==> src/rtl/xmpl_dsp_seq_pkg.sv <==
// xmpl_dsp_seq_pkg: shared FSM states, status bit positions and command layout for the sequencer
package xmpl_dsp_seq_pkg;
   typedef enum logic [1:0] {IDLE, ISSUE, WAIT, RESP} state_t;
   localparam int ACK_BIT = 0;
   localparam int ERR_BIT = 1;
   typedef struct packed {
      logic [11:0] addr;
      logic [31:0] data;
      logic [3:0]  len;
   } cmd_t;
endpackage

==> src/rtl/xmpl_dsp_seq_fifo.sv <==
// xmpl_dsp_seq_fifo: command FIFO with registered full/empty flags
// Ports: clk_i/reset_n_i clock and async active-low reset; push/wdata enqueue;
//        pop dequeues; rdata shows the head entry; full/empty occupancy flags.
module xmpl_dsp_seq_fifo
   import xmpl_dsp_seq_pkg::*;
#(
   parameter int DEPTH = 4
) (
   input  logic clk_i,
   input  logic reset_n_i,
   input  logic push,
   input  logic pop,
   input  cmd_t wdata,
   output cmd_t rdata,
   output logic full,
   output logic empty
);
   localparam int AW = $clog2(DEPTH);
   cmd_t          mem [DEPTH];
   logic [AW-1:0] wptr, rptr;
   logic [AW:0]   count, count_n;
   logic          do_push, do_pop;
   assign do_push = push && !full;
   assign do_pop  = pop && !empty;
   // a simultaneous push and pop leaves the occupancy unchanged
   assign count_n = count + (AW+1)'(do_push) - (AW+1)'(do_pop);
   assign rdata   = mem[rptr];
   always_ff @(posedge clk_i or negedge reset_n_i)
      if (!reset_n_i) begin
         wptr  <= '0;
         rptr  <= '0;
         count <= '0;
         full  <= 1'b0;
         empty <= 1'b1;
      end else begin
         wptr  <= wptr + AW'(do_push);
         rptr  <= rptr + AW'(do_pop);
         count <= count_n;
         full  <= count_n == (AW+1)'(DEPTH);
         empty <= count_n == '0;
      end
   always_ff @(posedge clk_i)
      if (do_push) mem[wptr] <= wdata;
endmodule

==> src/rtl/xmpl_dsp_seq.sv <==
// xmpl_dsp_seq: expands queued write commands into strobe bursts toward msf and reports one response per command
// Ports: cmd_* valid/ready command intake; msf_a/b/c_o beat strobe, index and data;
//        msf_status_i ack/error status; rsp_* one-cycle response; busy_o activity flag.
module xmpl_dsp_seq
   import xmpl_dsp_seq_pkg::*;
#(
   parameter int FIFO_DEPTH  = 4,
   parameter int TIMEOUT_CYC = 255
) (
   input  logic        clk_i,
   input  logic        reset_n_i,
   input  logic        cmd_valid_i,
   output logic        cmd_ready_o,
   input  logic [11:0] cmd_addr_i,
   input  logic [31:0] cmd_data_i,
   input  logic [3:0]  cmd_len_i,
   output logic        msf_a_o,
   output logic [11:0] msf_b_o,
   output logic [31:0] msf_c_o,
   input  logic [31:0] msf_status_i,
   output logic        rsp_valid_o,
   output logic [31:0] rsp_status_o,
   output logic        rsp_timeout_o,
   output logic        busy_o
);
   localparam int TW = $clog2(TIMEOUT_CYC + 1);
   state_t        state, state_n;
   cmd_t          head;
   logic          full, empty, pop, ack, done, expire, timeout;
   logic [11:0]   addr;
   logic [31:0]   data, status;
   logic [3:0]    len, beat;
   logic [TW-1:0] timer;
   xmpl_dsp_seq_fifo #(.DEPTH(FIFO_DEPTH)) u_fifo (
      .clk_i     (clk_i),
      .reset_n_i (reset_n_i),
      .push      (cmd_valid_i && cmd_ready_o),
      .pop       (pop),
      .wdata     ({cmd_addr_i, cmd_data_i, cmd_len_i}),
      .rdata     (head),
      .full      (full),
      .empty     (empty)
   );
   assign pop           = state == IDLE && !empty;
   assign ack           = msf_status_i[ACK_BIT];
   assign done          = msf_status_i[ERR_BIT] || beat == len;
   assign expire        = timer == TW'(TIMEOUT_CYC - 1);
   assign cmd_ready_o   = !full;
   assign msf_a_o       = state == ISSUE;
   assign msf_b_o       = addr;
   assign msf_c_o       = data;
   assign rsp_valid_o   = state == RESP;
   assign rsp_status_o  = status;
   assign rsp_timeout_o = timeout;
   assign busy_o        = state != IDLE || !empty;
   always_comb begin
      state_n = state;
      case (state)
         IDLE:    state_n = empty ? IDLE : ISSUE;
         ISSUE:   state_n = WAIT;
         WAIT:    state_n = ack ? (done ? RESP : ISSUE) : (expire ? RESP : WAIT);
         default: state_n = IDLE;
      endcase
   end
   always_ff @(posedge clk_i or negedge reset_n_i)
      if (!reset_n_i) begin
         state   <= IDLE;
         addr    <= '0;
         data    <= '0;
         len     <= '0;
         beat    <= '0;
         timer   <= '0;
         status  <= '0;
         timeout <= 1'b0;
      end else begin
         state <= state_n;
         if (pop) begin
            addr    <= head.addr;
            data    <= head.data;
            len     <= head.len;
            beat    <= '0;
            timer   <= '0;
            status  <= '0;
            timeout <= 1'b0;
         end else if (state == WAIT) begin
            if (ack) begin
               status <= msf_status_i;
               // the timer restarts so every beat gets its own full wait budget
               if (!done) begin
                  beat  <= beat + 4'd1;
                  addr  <= addr + 12'd1;
                  data  <= data + 32'd1;
                  timer <= '0;
               end
            end else if (expire) timeout <= 1'b1;
            else timer <= timer + TW'(1);
         end
      end
endmodule

==> config.mk <==
export PLATFORM = ihp-sg13g2
export DESIGN_NAME = xmpl_dsp_seq
export DESIGN_NICKNAME = d
export VERILOG_FILES = /design/src/rtl/xmpl_dsp_seq_pkg.sv /design/src/rtl/xmpl_dsp_seq_fifo.sv /design/src/rtl/xmpl_dsp_seq.sv
export SDC_FILE = /design/constraint.sdc
export NUM_CORES = 1
export LEC_CHECK = 0
export ABC_AREA = 0
export BUFFER_PORTS_ARGS = -buffer_cell sg13g2_buf_1
export CORE_MARGIN = 17
export CORE_UTILIZATION = 52
export CTS_BUF_LIST = sg13g2_buf_16
export DETAILED_ROUTE_END_ITERATION = 12
export GPL_TIMING_DRIVEN = 0
export PLACE_DENSITY = 0.78
export SETUP_SLACK_MARGIN = 0.2
export SLEW_MARGIN = 30
export SYNTH_ARGS = -nofsm -noshare
export SYNTH_HDL_FRONTEND = slang
export SYNTH_SLANG_ARGS = --single-unit
==> constraint.sdc <==
create_clock -name clk_i -period 1.25 [get_ports clk_i]
set_input_delay 0.1875 -clock clk_i [delete_from_list [all_inputs] [get_ports clk_i]]
set_output_delay 0.1875 -clock clk_i [all_outputs]
set_load 0.02 [all_outputs]
==> results of run 1 <==
==> routing by layer <==
layer | vias up | global-route usage, % | part of all wire, %
Metal5 | - | 0 | 0.45
Metal4 | 44 | 2.084 | 11
Metal3 | 834 | 18.84 | 40
Metal2 | 5635 | 32.13 | 48
Metal1 | 5113 | - | -
==> layout make-up <==
class,instances,share of cell area (%)
inverters,52,0.8055
plain buffers,76,5.134
clock buffers,49,6.245
tie cells,192,3.915
repair buffers,407,16.79
multi-input cells,600,26.27
flip-flops and latches,296,40.84
==> power groups by stage <==
stage	Sequential, mW	Combinational (mW)	Clock, mW
floorplan	21.1	7.95	0
global placement	20.9	11.3	0
detailed placement	21.1	12.0	0
CTS	21.0	16.0	8.56
global route	21.6	19.4	9.06
finish	21.3	18.5	8.74
==> path summary, 6_finish.rpt <==
| path | from | endpoint | cells after the start |
|---|---|---|---|
| max | msf_c_o[0] | msf_c_o[23] | 10 |
| min | msf_status_i[23] | rsp_status_o[23] | 3 |
| max reg2reg | msf_c_o[0] | msf_c_o[23] | 10 |
| min reg2reg | rsp_timeout_o | rsp_timeout_o | 2 |
| max in group asynchronous | reset_n_i | msf_c_o[1] | 5 |
| min in group asynchronous | reset_n_i | msf_c_o[29] | 2 |
==> logic make-up (layout without fill, tap and decap cells) <==
kind of cell	after synthesis	after routing	share of synthesized area, %
simple gates	225	225	8.671
xor+xnor	43	43	2.538
other cells	1	192	0.02952
flops	296	296	58.98
compound gates	84	84	3.581
mux	248	248	22.20
buf+inv	128	584	4.007
==> flip-flops by register name (all words and copies together), names as in the netlist, 2 cells and up <==
register / flops
timer: 8
u_fifo.count: 3
msf_b_o: 12
u_fifo.wptr: 2
rsp_status_o: 32
u_fifo.mem: 192
u_fifo.rptr: 2
beat: 4
state: 2
len: 4
msf_c_o: 32
==> critical path: cells and delay by family (launching register included) <==
family,cells,cell delay (ns)
and+or+nand+nor,5,0.62
DFF,1,0.21
buffers and inverters,5,0.60
==> placed cells by master, fill, tap and decap left out, types with 13 or more instances in the layout <==
| cell | instances |
|---|---|
| a22oi_1 | 33 |
| and2_1 | 13 |
| buf_1 | 264 |
| buf_16 | 126 |
| buf_2 | 57 |
| buf_4 | 14 |
| buf_8 | 71 |
| dfrbpq_1 | 278 |
| dfrbpq_2 | 18 |
| inv_1 | 50 |
| mux2_1 | 200 |
| mux4_1 | 48 |
| nand2_1 | 37 |
| nand3_1 | 42 |
| nand4_1 | 28 |
| nor2_1 | 14 |
| nor2_2 | 18 |
| o21ai_1 | 25 |
| tiehi | 192 |
| xnor2_1 | 17 |
| xor2_1 | 26 |
==> what timing repair did <==
| action | CTS | global route |
|---|---|---|
| gates resized for setup | 342 | 109 |
| hold buffers | 0 | 0 |
| setup buffers | 106 | 63 |
| setup endpoints to repair | 299 | 321 |
| pin swaps | 89 | 70 |
==> per-stage QoR <==
step | cell area [um2] | setup WS (ns) | utilization (%)
global route | 35590 | -0.3984 | 76.13
floorplan | 26310 | 0.05994 | -
detailed placement | 28040 | -0.8424 | 59.99
finish | 35590 | -0.3404 | 76.13
global placement | 27490 | -1.721 | 58.81
CTS | 33900 | -0.1259 | 72.52
==> results.md, run 1 <==
- Outcome: finished with violations
- Failing checks: negative setup slack
- Initial Util: 52.60%
- Worst Skew: 0.009712 ns
- Largest cells by area after synthesis: dfrbpq_1 (59%), mux2_1 (15%), mux4_1 (7.4%)
- Total number of vias: about 12k
- DRT Wirelength: 70040 um
- R2R Setup Slk: -0.34 ns
- Skew-Pair Late Insertion Delay: roughly 0.27 ns
- Grt ovf: 0
- Net Switching: roughly 13 mW
- Critical Path Sink Type: flop
- Mapped Area: 24590 um2
- Final Hold Viols: 0
- DRT iter0 DRCs: about 1.2k
- Switch share: between 20% and 30%
- Hold Path Class: primary input to flop
- Clk slew on worst S/H paths: ~0.030 ns
- Metal3 wire length: 28260 um
- Leading area contributor after synthesis: dfrbpq_1
- Most Frequent Cell on Critical Path: nand3_1
- DR WL/cell: ~42 um
- Full die area: approximately 63000 um2
- Fin. max-slew vios: 0
- Largest net degree at the start of global routing: 9
- WS Path Type: flop to flop
- CTS max path bufs: 3
- Sum of negative setup slack: -10.90 ns
- Register Area: 14530 um2
- Sequential share of power: 43.9%
- Worst hold margin: approximately 0.11 ns
- Die Span Y: around 250 um
- Wl on Metal2: around 34000 um
- Mapped Avg Cell Area: 23.99 um2
- Most used DFF post-synth: dfrbpq_1
- Metal4 wire length: ~7700 um
- Placed insts: around 1.5k
- GRT Overall Usage: between 10% and 20%
- Cell count after synthesis: about 1k
- Fmax: ~630 MHz
- Internal cell power: about 35 mW
- Core box area: about 47000 um2
- Fillers: approximately 1.5k
- Logic pwr share: 38.2%
- Nets@finish: between 1.5k and 2k
- Gpl congestion: approximately 0.49
- Ports: around 160
- Area growth from synthesis to layout: 44.74%
- Static Leakage: between 1000 and 1500 nW
- Tap cell count: 0
- # diodes: 0
- Relative slew margins: 85.02%
- Clock share of power: 18.0%
- Clk sink count: ~300
- Yosys warning count: 1
- Max Fanout on Critical Path: 7
- FF+latch count, synth: just under 300
- Unrepaired setup endpoints after global routing: yes
- Worst path slowest cell: dfrbpq_2
- Crit path DAT: between 1.5 and 2 ns
- Final std cells w/o fill: roughly 1.7k
- Critical path startpoint category: flop
- Crit path required time: 1.36 ns
- CTS root buf: buf_16
- Residual DRC count: 0
- Finish-stage setup viols: 72
- Die width: 251.5 um
- Top post-synthesis cells by count: dfrbpq_1 (296), mux2_1 (200), inv_1 (52)
- Post-DR vias/cell: just under 7
- CTS Buf Count: 46
- First-pass GRT wire length: a little over 90000 um
- Final Critical Period: approximately 1.6 ns
- Count of input and output buffers: 162
- Multi-input gate area: about 9300 um2
- Post-route ant nets: 0
- Vias in the first global route: approximately 11k
- Netlist cell types: 33
- Overall Power: around 49 mW
- Antenna violations before repair: 0
- DP Wirelength: just under 40000 um
- Register area share after synthesis: between 50% and 60%
- Pins over their fanout limit: 0
- Max incr delay on CP: between 0.2 and 0.25 ns
- Max-cap check violation count: 0
- Top cell type's share of synthesized area: 58.98%
- Row count: 57
- CP cell instances: buf_8 -> nand3_1 -> buf_1 -> nor4_2 -> buf_2 -> buf_8 -> nand4_1 -> buf_2 -> nand3_1 -> nand3_1
- H-tree Lvls: 3
- Max IR drop VDD: approximately 18 mV
- Worst Tran Pin Value: between 0.3 and 0.4 ns
- DR pass1 iterations: 5
- TritonCTS clock tree: done
- Period utilisation layout: 127.2%
- Share of layout cells above drive strength 1: 20.16%
- PD cells: ~1400 nW/um2
- Most frequent cell after synthesis: dfrbpq_1
- Final setup margin: -0.3404 ns
(Power assumes the default switching activity.)
==> run 2: changes to the inputs <==
--- a/config.mk
+++ b/config.mk
@@ -13,2 +13,3 @@
 export DETAILED_ROUTE_END_ITERATION = 12
+export GPL_ROUTABILITY_DRIVEN = 0
 export GPL_TIMING_DRIVEN = 0
--- a/constraint.sdc
+++ b/constraint.sdc
@@ -3,2 +3,2 @@
 set_output_delay 0.1875 -clock clk_i [all_outputs]
-set_load 0.02 [all_outputs]
+set_load 0.01 [all_outputs]
==> results.md, run 2 (synthesized netlist as in run 1, its figures left out) <==
- Final Hold Viols: 0 (unchanged)
- Internal cell power: 35.77 mW (+0.85%)
- Crit path DAT: 1.69 ns (about the same)
- WS Path Type: flop to flop
- CTS max path bufs: 3 (unchanged)
- Clk slew on worst S/H paths: 0.03 ns (about the same)
- DP Wirelength: 39970 um (+1.8%)
- Relative slew margins: 84.38% (-0.64 points)
- Worst Skew: 0.008202 ns (-0.001510 ns)
- Commonest non-fill, non-tap cell in the layout: dfrbpq_1
- Clk sink count: 296 (unchanged)
- H-tree Lvls: 3 (unchanged)
- Max-cap check violation count: 0 (unchanged)
- Post-route ant nets: 0 (unchanged)
- Full die area: 63230 um2 (unchanged)
- Placed insts: 1453 (-0.069%)
- TritonCTS clock tree: done
- First-pass GRT wire length: 91200 um (+0.54%)
- Residual DRC count: 0 (unchanged)
- Total number of vias: 11.77k (+1.2%)
- Critical Path Sink Type: flop
- Net Switching: 13.00 mW (-0.99%)
- Share of layout cells above drive strength 1: 20.31% (+0.15 points)
- Final setup margin: -0.3051 ns (+0.03529 ns)
- Ports: 164 (unchanged)
- Sequential share of power: 43.8% (about the same)
- Die Span Y: 251.5 um (unchanged)
- Max reg flops: 192 (unchanged)
- Hold Path Class: primary input to flop
- Fin. max-slew vios: 0 (unchanged)
- Core box area: 46750 um2 (unchanged)
- DRT iter0 DRCs: 1212 (+3.1%)
- Sum of negative setup slack: -19.90 ns (-9.003 ns)
- Fmax: 643.0 MHz (+2.3%)
- Crit path required time: 1.38 ns (+0.02 ns)
- Critical path startpoint category: flop
- Clock share of power: 17.9% (about the same)
- Count of input and output buffers: 162 (unchanged)
- Hold_buf cts: 0 (unchanged)
- CTS root buf: buf_16
- Finish-stage setup viols: 180 (+150%)
- Grt ovf: 0 (unchanged)
- Initial Util: 52.60% (unchanged)
- Largest net degree at the start of global routing: 9 (unchanged)
- Unrepaired setup endpoints after global routing: yes
- CTS Buf Count: 46 (unchanged)
- DRT Wirelength: 73040 um (+4.3%)
- Nets@finish: 1761 (+0.40%)
- Skew-Pair Late Insertion Delay: 0.27 ns (about the same)
- DR pass1 iterations: 5 (unchanged)
- Worst Tran Pin Value: 0.3918 ns (+0.01617 ns)
- Final std cells w/o fill: 1679 (+0.42%)
- DR WL/cell: 43.50 um (+3.9%)
- Final Critical Period: 1.555 ns (-0.03529 ns)
- PD cells: 1360 nW/um2 (-0.43%)
- Period utilisation layout: 124.4% (-2.8 points)
- Die width: 251.5 um (unchanged)
- Failing checks: negative setup slack
- Post-DR vias/cell: 7.011 (+0.83%)
- Max Fanout on Critical Path: 8 (+1)
- Tap cell count: 0 (unchanged)
- Fillers: 1473 (-0.61%)
- GRT Overall Usage: 12.97% (+0.11 points)
- Most frequent cells in the layout: dfrbpq_1 (280), buf_1 (257), mux2_1 (200), tiehi (192), buf_16 (128)
- Vias in the first global route: 10.91k (+0.13%)
- Pins over their fanout limit: 0 (unchanged)
- Outcome: finished with violations
- Biggest register: u_fifo.mem
- Area growth from synthesis to layout: 45.88%
- # diodes: 0 (unchanged)
- Row count: 57 (unchanged)
- Max IR drop VDD: 17.43 mV (-4.8%)
- Antenna violations before repair: 0 (unchanged)
- Static Leakage: 1121 nW (-0.79%)
- Switch share: 26.65% (-0.36 points)
- Logic pwr share: 38.3% (about the same)
run 2: cell types whose count changed in the layout (fill, tap and decap cells not counted), moves of 2 or more:
cell      before  now
buf_1        264  257
buf_16       126  128
nor2_1        14   20
nand2_1       37   35
dfrbpq_2      18   16
nor2_2        18   12
buf_8         71   82
dfrbpq_1     278  280
nand2_2        6    8
run 2: final cells by class:
cell class,instances,area (um2),share of cell area [%]
timing repair buffer,414,6180,17.23
tie,192,1393,3.885
sequential,296,14530,40.51
clock buffer,49,2223,6.197
inverter,52,284.9,0.7942
buffer,76,1932,5.387
multi-input combinational,600,9326,26.00
run 2: per-layer routing:
metal / GRT usage, % / routed length, um
Metal5: 0 / 259
Metal4: 1.699 / 8140
Metal3: 18.73 / 28370
Metal2: 33.12 / 36270
run 2: power groups by stage:
stage | sequential [mW] | combinational [mW] | clock (mW)
after floorplan | 20.7 | 7.89 | 0
after global routing | 21.6 | 19.5 | 9.03
after detailed placement | 21.1 | 11.6 | 0
after CTS | 20.9 | 15.8 | 8.53
final | 21.3 | 18.7 | 8.72
after global placement | 20.9 | 10.8 | 0
run 2: timing repair:
| item | CTS | global route |
|---|---|---|
| setup endpoints to repair | 321 | 314 |
| pin swaps | 72 | 81 |
| resized for setup | 371 | 118 |
| setup buffers | 119 | 58 |
run 2: worst max-delay path, cell delays in order, from the launching register on:
cell	delay [ns]
dfrbpq_1	0.20
buf_8	0.09
nand3b_1	0.10
buf_4	0.12
nor2_2	0.07
buf_2	0.11
buf_8	0.07
buf_16	0.07
buf_16	0.07
buf_16	0.07
nand4_1	0.15
xor2_1	0.19
a21oi_2	0.12
run 2: per-stage QoR:
step | utilization (%) | total power, mW | area (um2) | hold WS [ns] | worst slack, ns
6_report | 76.73 | 48.77 | 35870 | 0.1175 | -0.3051
5_1_grt | 76.73 | 50.08 | 35870 | 0.08294 | -0.3611
4_1_cts | 72.87 | 45.23 | 34060 | 0.08017 | -0.1231
3_5_place_dp | 59.76 | 32.61 | 27930 | 0.2795 | -0.8339
3_3_place_gp | 58.59 | 31.73 | 27390 | 0.2741 | -1.702
2_1_floorplan | - | 28.57 | 26210 | 0.2845 | 0.08216
run 2: final timing paths:
check | cells past startpoint | from | end | slack (ns)
min in group asynchronous | 2 | reset_n_i | msf_c_o[29] | 0.26
worst min-delay path | 3 | msf_status_i[11] | rsp_status_o[11] | 0.12
max in group asynchronous | 6 | reset_n_i | msf_b_o[7] | 0.20
worst min register to register | 2 | rsp_status_o[11] | rsp_status_o[11] | 0.30
worst max register to register | 12 | state[1] | msf_c_o[18] | -0.31
worst max-delay path | 12 | state[1] | msf_c_o[18] | -0.31
==> run 3: changes to the inputs <==
- GPL_TIMING_DRIVEN: 0 -> unset
- PLACE_DENSITY: 0.78 -> 0.81
==> results.md, run 3 (synthesized netlist as in run 1, its figures left out) <==
- Area growth from synthesis to layout: 37.13%
- Skew-Pair Late Insertion Delay: 0.27 ns (about the same)
- Tap cell count: 0 (unchanged)
- Period utilisation layout: 106.8% (-18 points)
- Final setup margin: -0.08449 ns (+0.2206 ns)
- Pins over their fanout limit: 0 (unchanged)
- Worst Skew: 0.009747 ns (+0.001545 ns)
- CTS max path bufs: 3 (unchanged)
- CP cell instances: nand4_1 -> buf_2 -> nor4_2 -> buf_8 -> nand4_1 -> buf_4 -> nand3_1 -> nand4_1
- Static Leakage: 1170 nW (+4.4%)
- Final Hold Viols: 0 (unchanged)
- Max incr delay on CP: 0.18 ns (-0.02 ns)
- Max-cap check violation count: 0 (unchanged)
- Worst Tran Pin Value: 0.2546 ns (-0.1371 ns)
- Nets@finish: 1711 (-2.8%)
- Share of layout cells above drive strength 1: 16.51% (-3.8 points)
- Critical Path Sink Type: flop
- Clk sink count: 296 (unchanged)
- Max IR drop VDD: 21.83 mV (+25%)
- Residual DRC count: 0 (unchanged)
- Vias in the first global route: 10.39k (-4.8%)
- Row count: 57 (unchanged)
- Fmax: 749.4 MHz (+17%)
- Max reg flops: 192 (unchanged)
- Biggest register: u_fifo.mem
- Overall Power: 44.66 mW (-8.4%)
- Die Span Y: 251.5 um (unchanged)
- Dpl cell area: 28720 um2 (+2.8%)
- Multi-input gate area: 9326 um2 (unchanged)
- Die width: 251.5 um (unchanged)
- Crit path DAT: 1.43 ns (-0.26 ns)
- Critical path startpoint category: flop
- Outcome: finished with violations
- DP Wirelength: 38120 um (-4.6%)
- Hold Path Class: primary input to flop
- Final Critical Period: 1.334 ns (-0.2206 ns)
- Initial Util: 52.60% (unchanged)
- Relative slew margins: 89.84% (+5.5 points)
- Full die area: 63230 um2 (unchanged)
- Failing checks: negative setup slack
- # diodes: 0 (unchanged)
- Antenna violations before repair: 0 (unchanged)
- Clk slew on worst S/H paths: 0.02 ns (about the same)
- Top Family by Delay on Critical Path: simple AND/OR/NAND/NOR gates
- CTS root buf: buf_16
- Largest net degree at the start of global routing: 9 (unchanged)
- Post-DR vias/cell: 6.330 (-9.7%)
- DR WL/cell: 34.02 um (-22%)
- Fillers: 1713 (+16%)
- Worst path slowest cell: dfrbpq_1
- Register Area: 14530 um2 (about the same)
- Commonest non-fill, non-tap cell in the layout: buf_1
- WP buf/inv: 3 (-4)
- Fin. max-slew vios: 0 (unchanged)
- Crit path required time: 1.35 ns (-0.03 ns)
- WS Path Type: flop to flop
- Finish-stage setup viols: 13 (-93%)
- Core box area: 46750 um2 (unchanged)
- Count of input and output buffers: 163 (+0.62%)
- Finished Cell Area: 33720 um2 (-6.0%)
- Max Fanout on Critical Path: 8 (unchanged)
- Ports: 164 (unchanged)
- PD cells: 1325 nW/um2 (-2.6%)
- TritonCTS clock tree: done
- DRT iter0 DRCs: 762 (-37%)
- Post-route ant nets: 0 (unchanged)
- Most Frequent Cell on Critical Path: nand4_1
- H-tree Lvls: 3 (unchanged)
- Total number of vias: 10.31k (-12%)
- CTS Buf Count: 46 (unchanged)
- DRT Wirelength: 55420 um (-24%)
- Grt ovf: 0 (unchanged)
- Most frequent cells in the layout: buf_1 (282), dfrbpq_1 (279), mux2_1 (200), tiehi (192), buf_16 (90)
- First-pass GRT wire length: 77550 um (-15%)
- DR pass1 iterations: 5 (unchanged)
- Unrepaired setup endpoints after global routing: yes
- GRT Overall Usage: 10.59% (-2.4 points)
[run 3: metrics by stage]
stage	TNS, ns	utilization (%)	std cells	setup slack, ns	hold slack (ns)
5_1_grt	-2.072	72.13	1629	-0.1297	0.08059
4_1_cts	-0.002867	69.53	1591	-0.002867	0.07907
3_3_place_gp	-1.832	61.42	1495	-0.06655	0.2884
3_5_place_dp	-3.263	61.43	1496	-0.09478	0.2919
6_report	-0.4582	72.13	1629	-0.08449	0.1188
2_1_floorplan	0	-	1216	0.08216	0.2845
[run 3: power by group]
| group | switching, mW | internal [mW] | total [mW] |
|---|---|---|---|
| Combinational | 6.18 | 8.84 | 15.0 |
| Sequential | 1.93 | 19.2 | 21.1 |
| Clock | 2.80 | 5.70 | 8.50 |
[run 3: path summary, 6_finish.rpt]
kind / startpoint / end / slack (ns) / cells after the start
setup / recovery: msf_c_o[10] / msf_c_o[28] / -0.08 / 8
hold / removal: msf_status_i[25] / rsp_status_o[25] / 0.12 / 3
setup reg to reg: msf_c_o[10] / msf_c_o[28] / -0.08 / 8
hold reg to reg: rsp_timeout_o / rsp_timeout_o / 0.30 / 2
max in group asynchronous: reset_n_i / msf_c_o[28] / 0.59 / 3
min in group asynchronous: reset_n_i / rsp_status_o[25] / 0.36 / 2
[run 3: what timing repair did]
action                                  in CTS  in global routing
endpoints found under the setup margin     269                285
gates resized for setup                    136                 91
setup buffers                               46                 38
hold buffers                                 0                  0
pin swaps                                   53                 79
[run 3: layout make-up]
type                    count  share of cell area (%)
flip-flops and latches    296                   43.10
inverters                  52                  0.8448
repair buffers            440                   17.68
multi-input cells         600                   27.66
clock buffers              49                   6.592
tie cells                 192                   4.133
[run 3: worst min-delay path, cell delays in order]
cell and delay, ns:
buf_1 0.05, a22oi_1 0.07, inv_1 0.03
[run 3: layer usage]
| metal | wire [um] | track usage (%) | vias up |
|---|---|---|---|
| Metal5 | 106 | 0 | - |
| Metal4 | 3169 | 0.5778 | 12 |
| Metal3 | 23410 | 16.32 | 416 |
| Metal2 | 28740 | 26.57 | 4872 |
| Metal1 | - | - | 5012 |
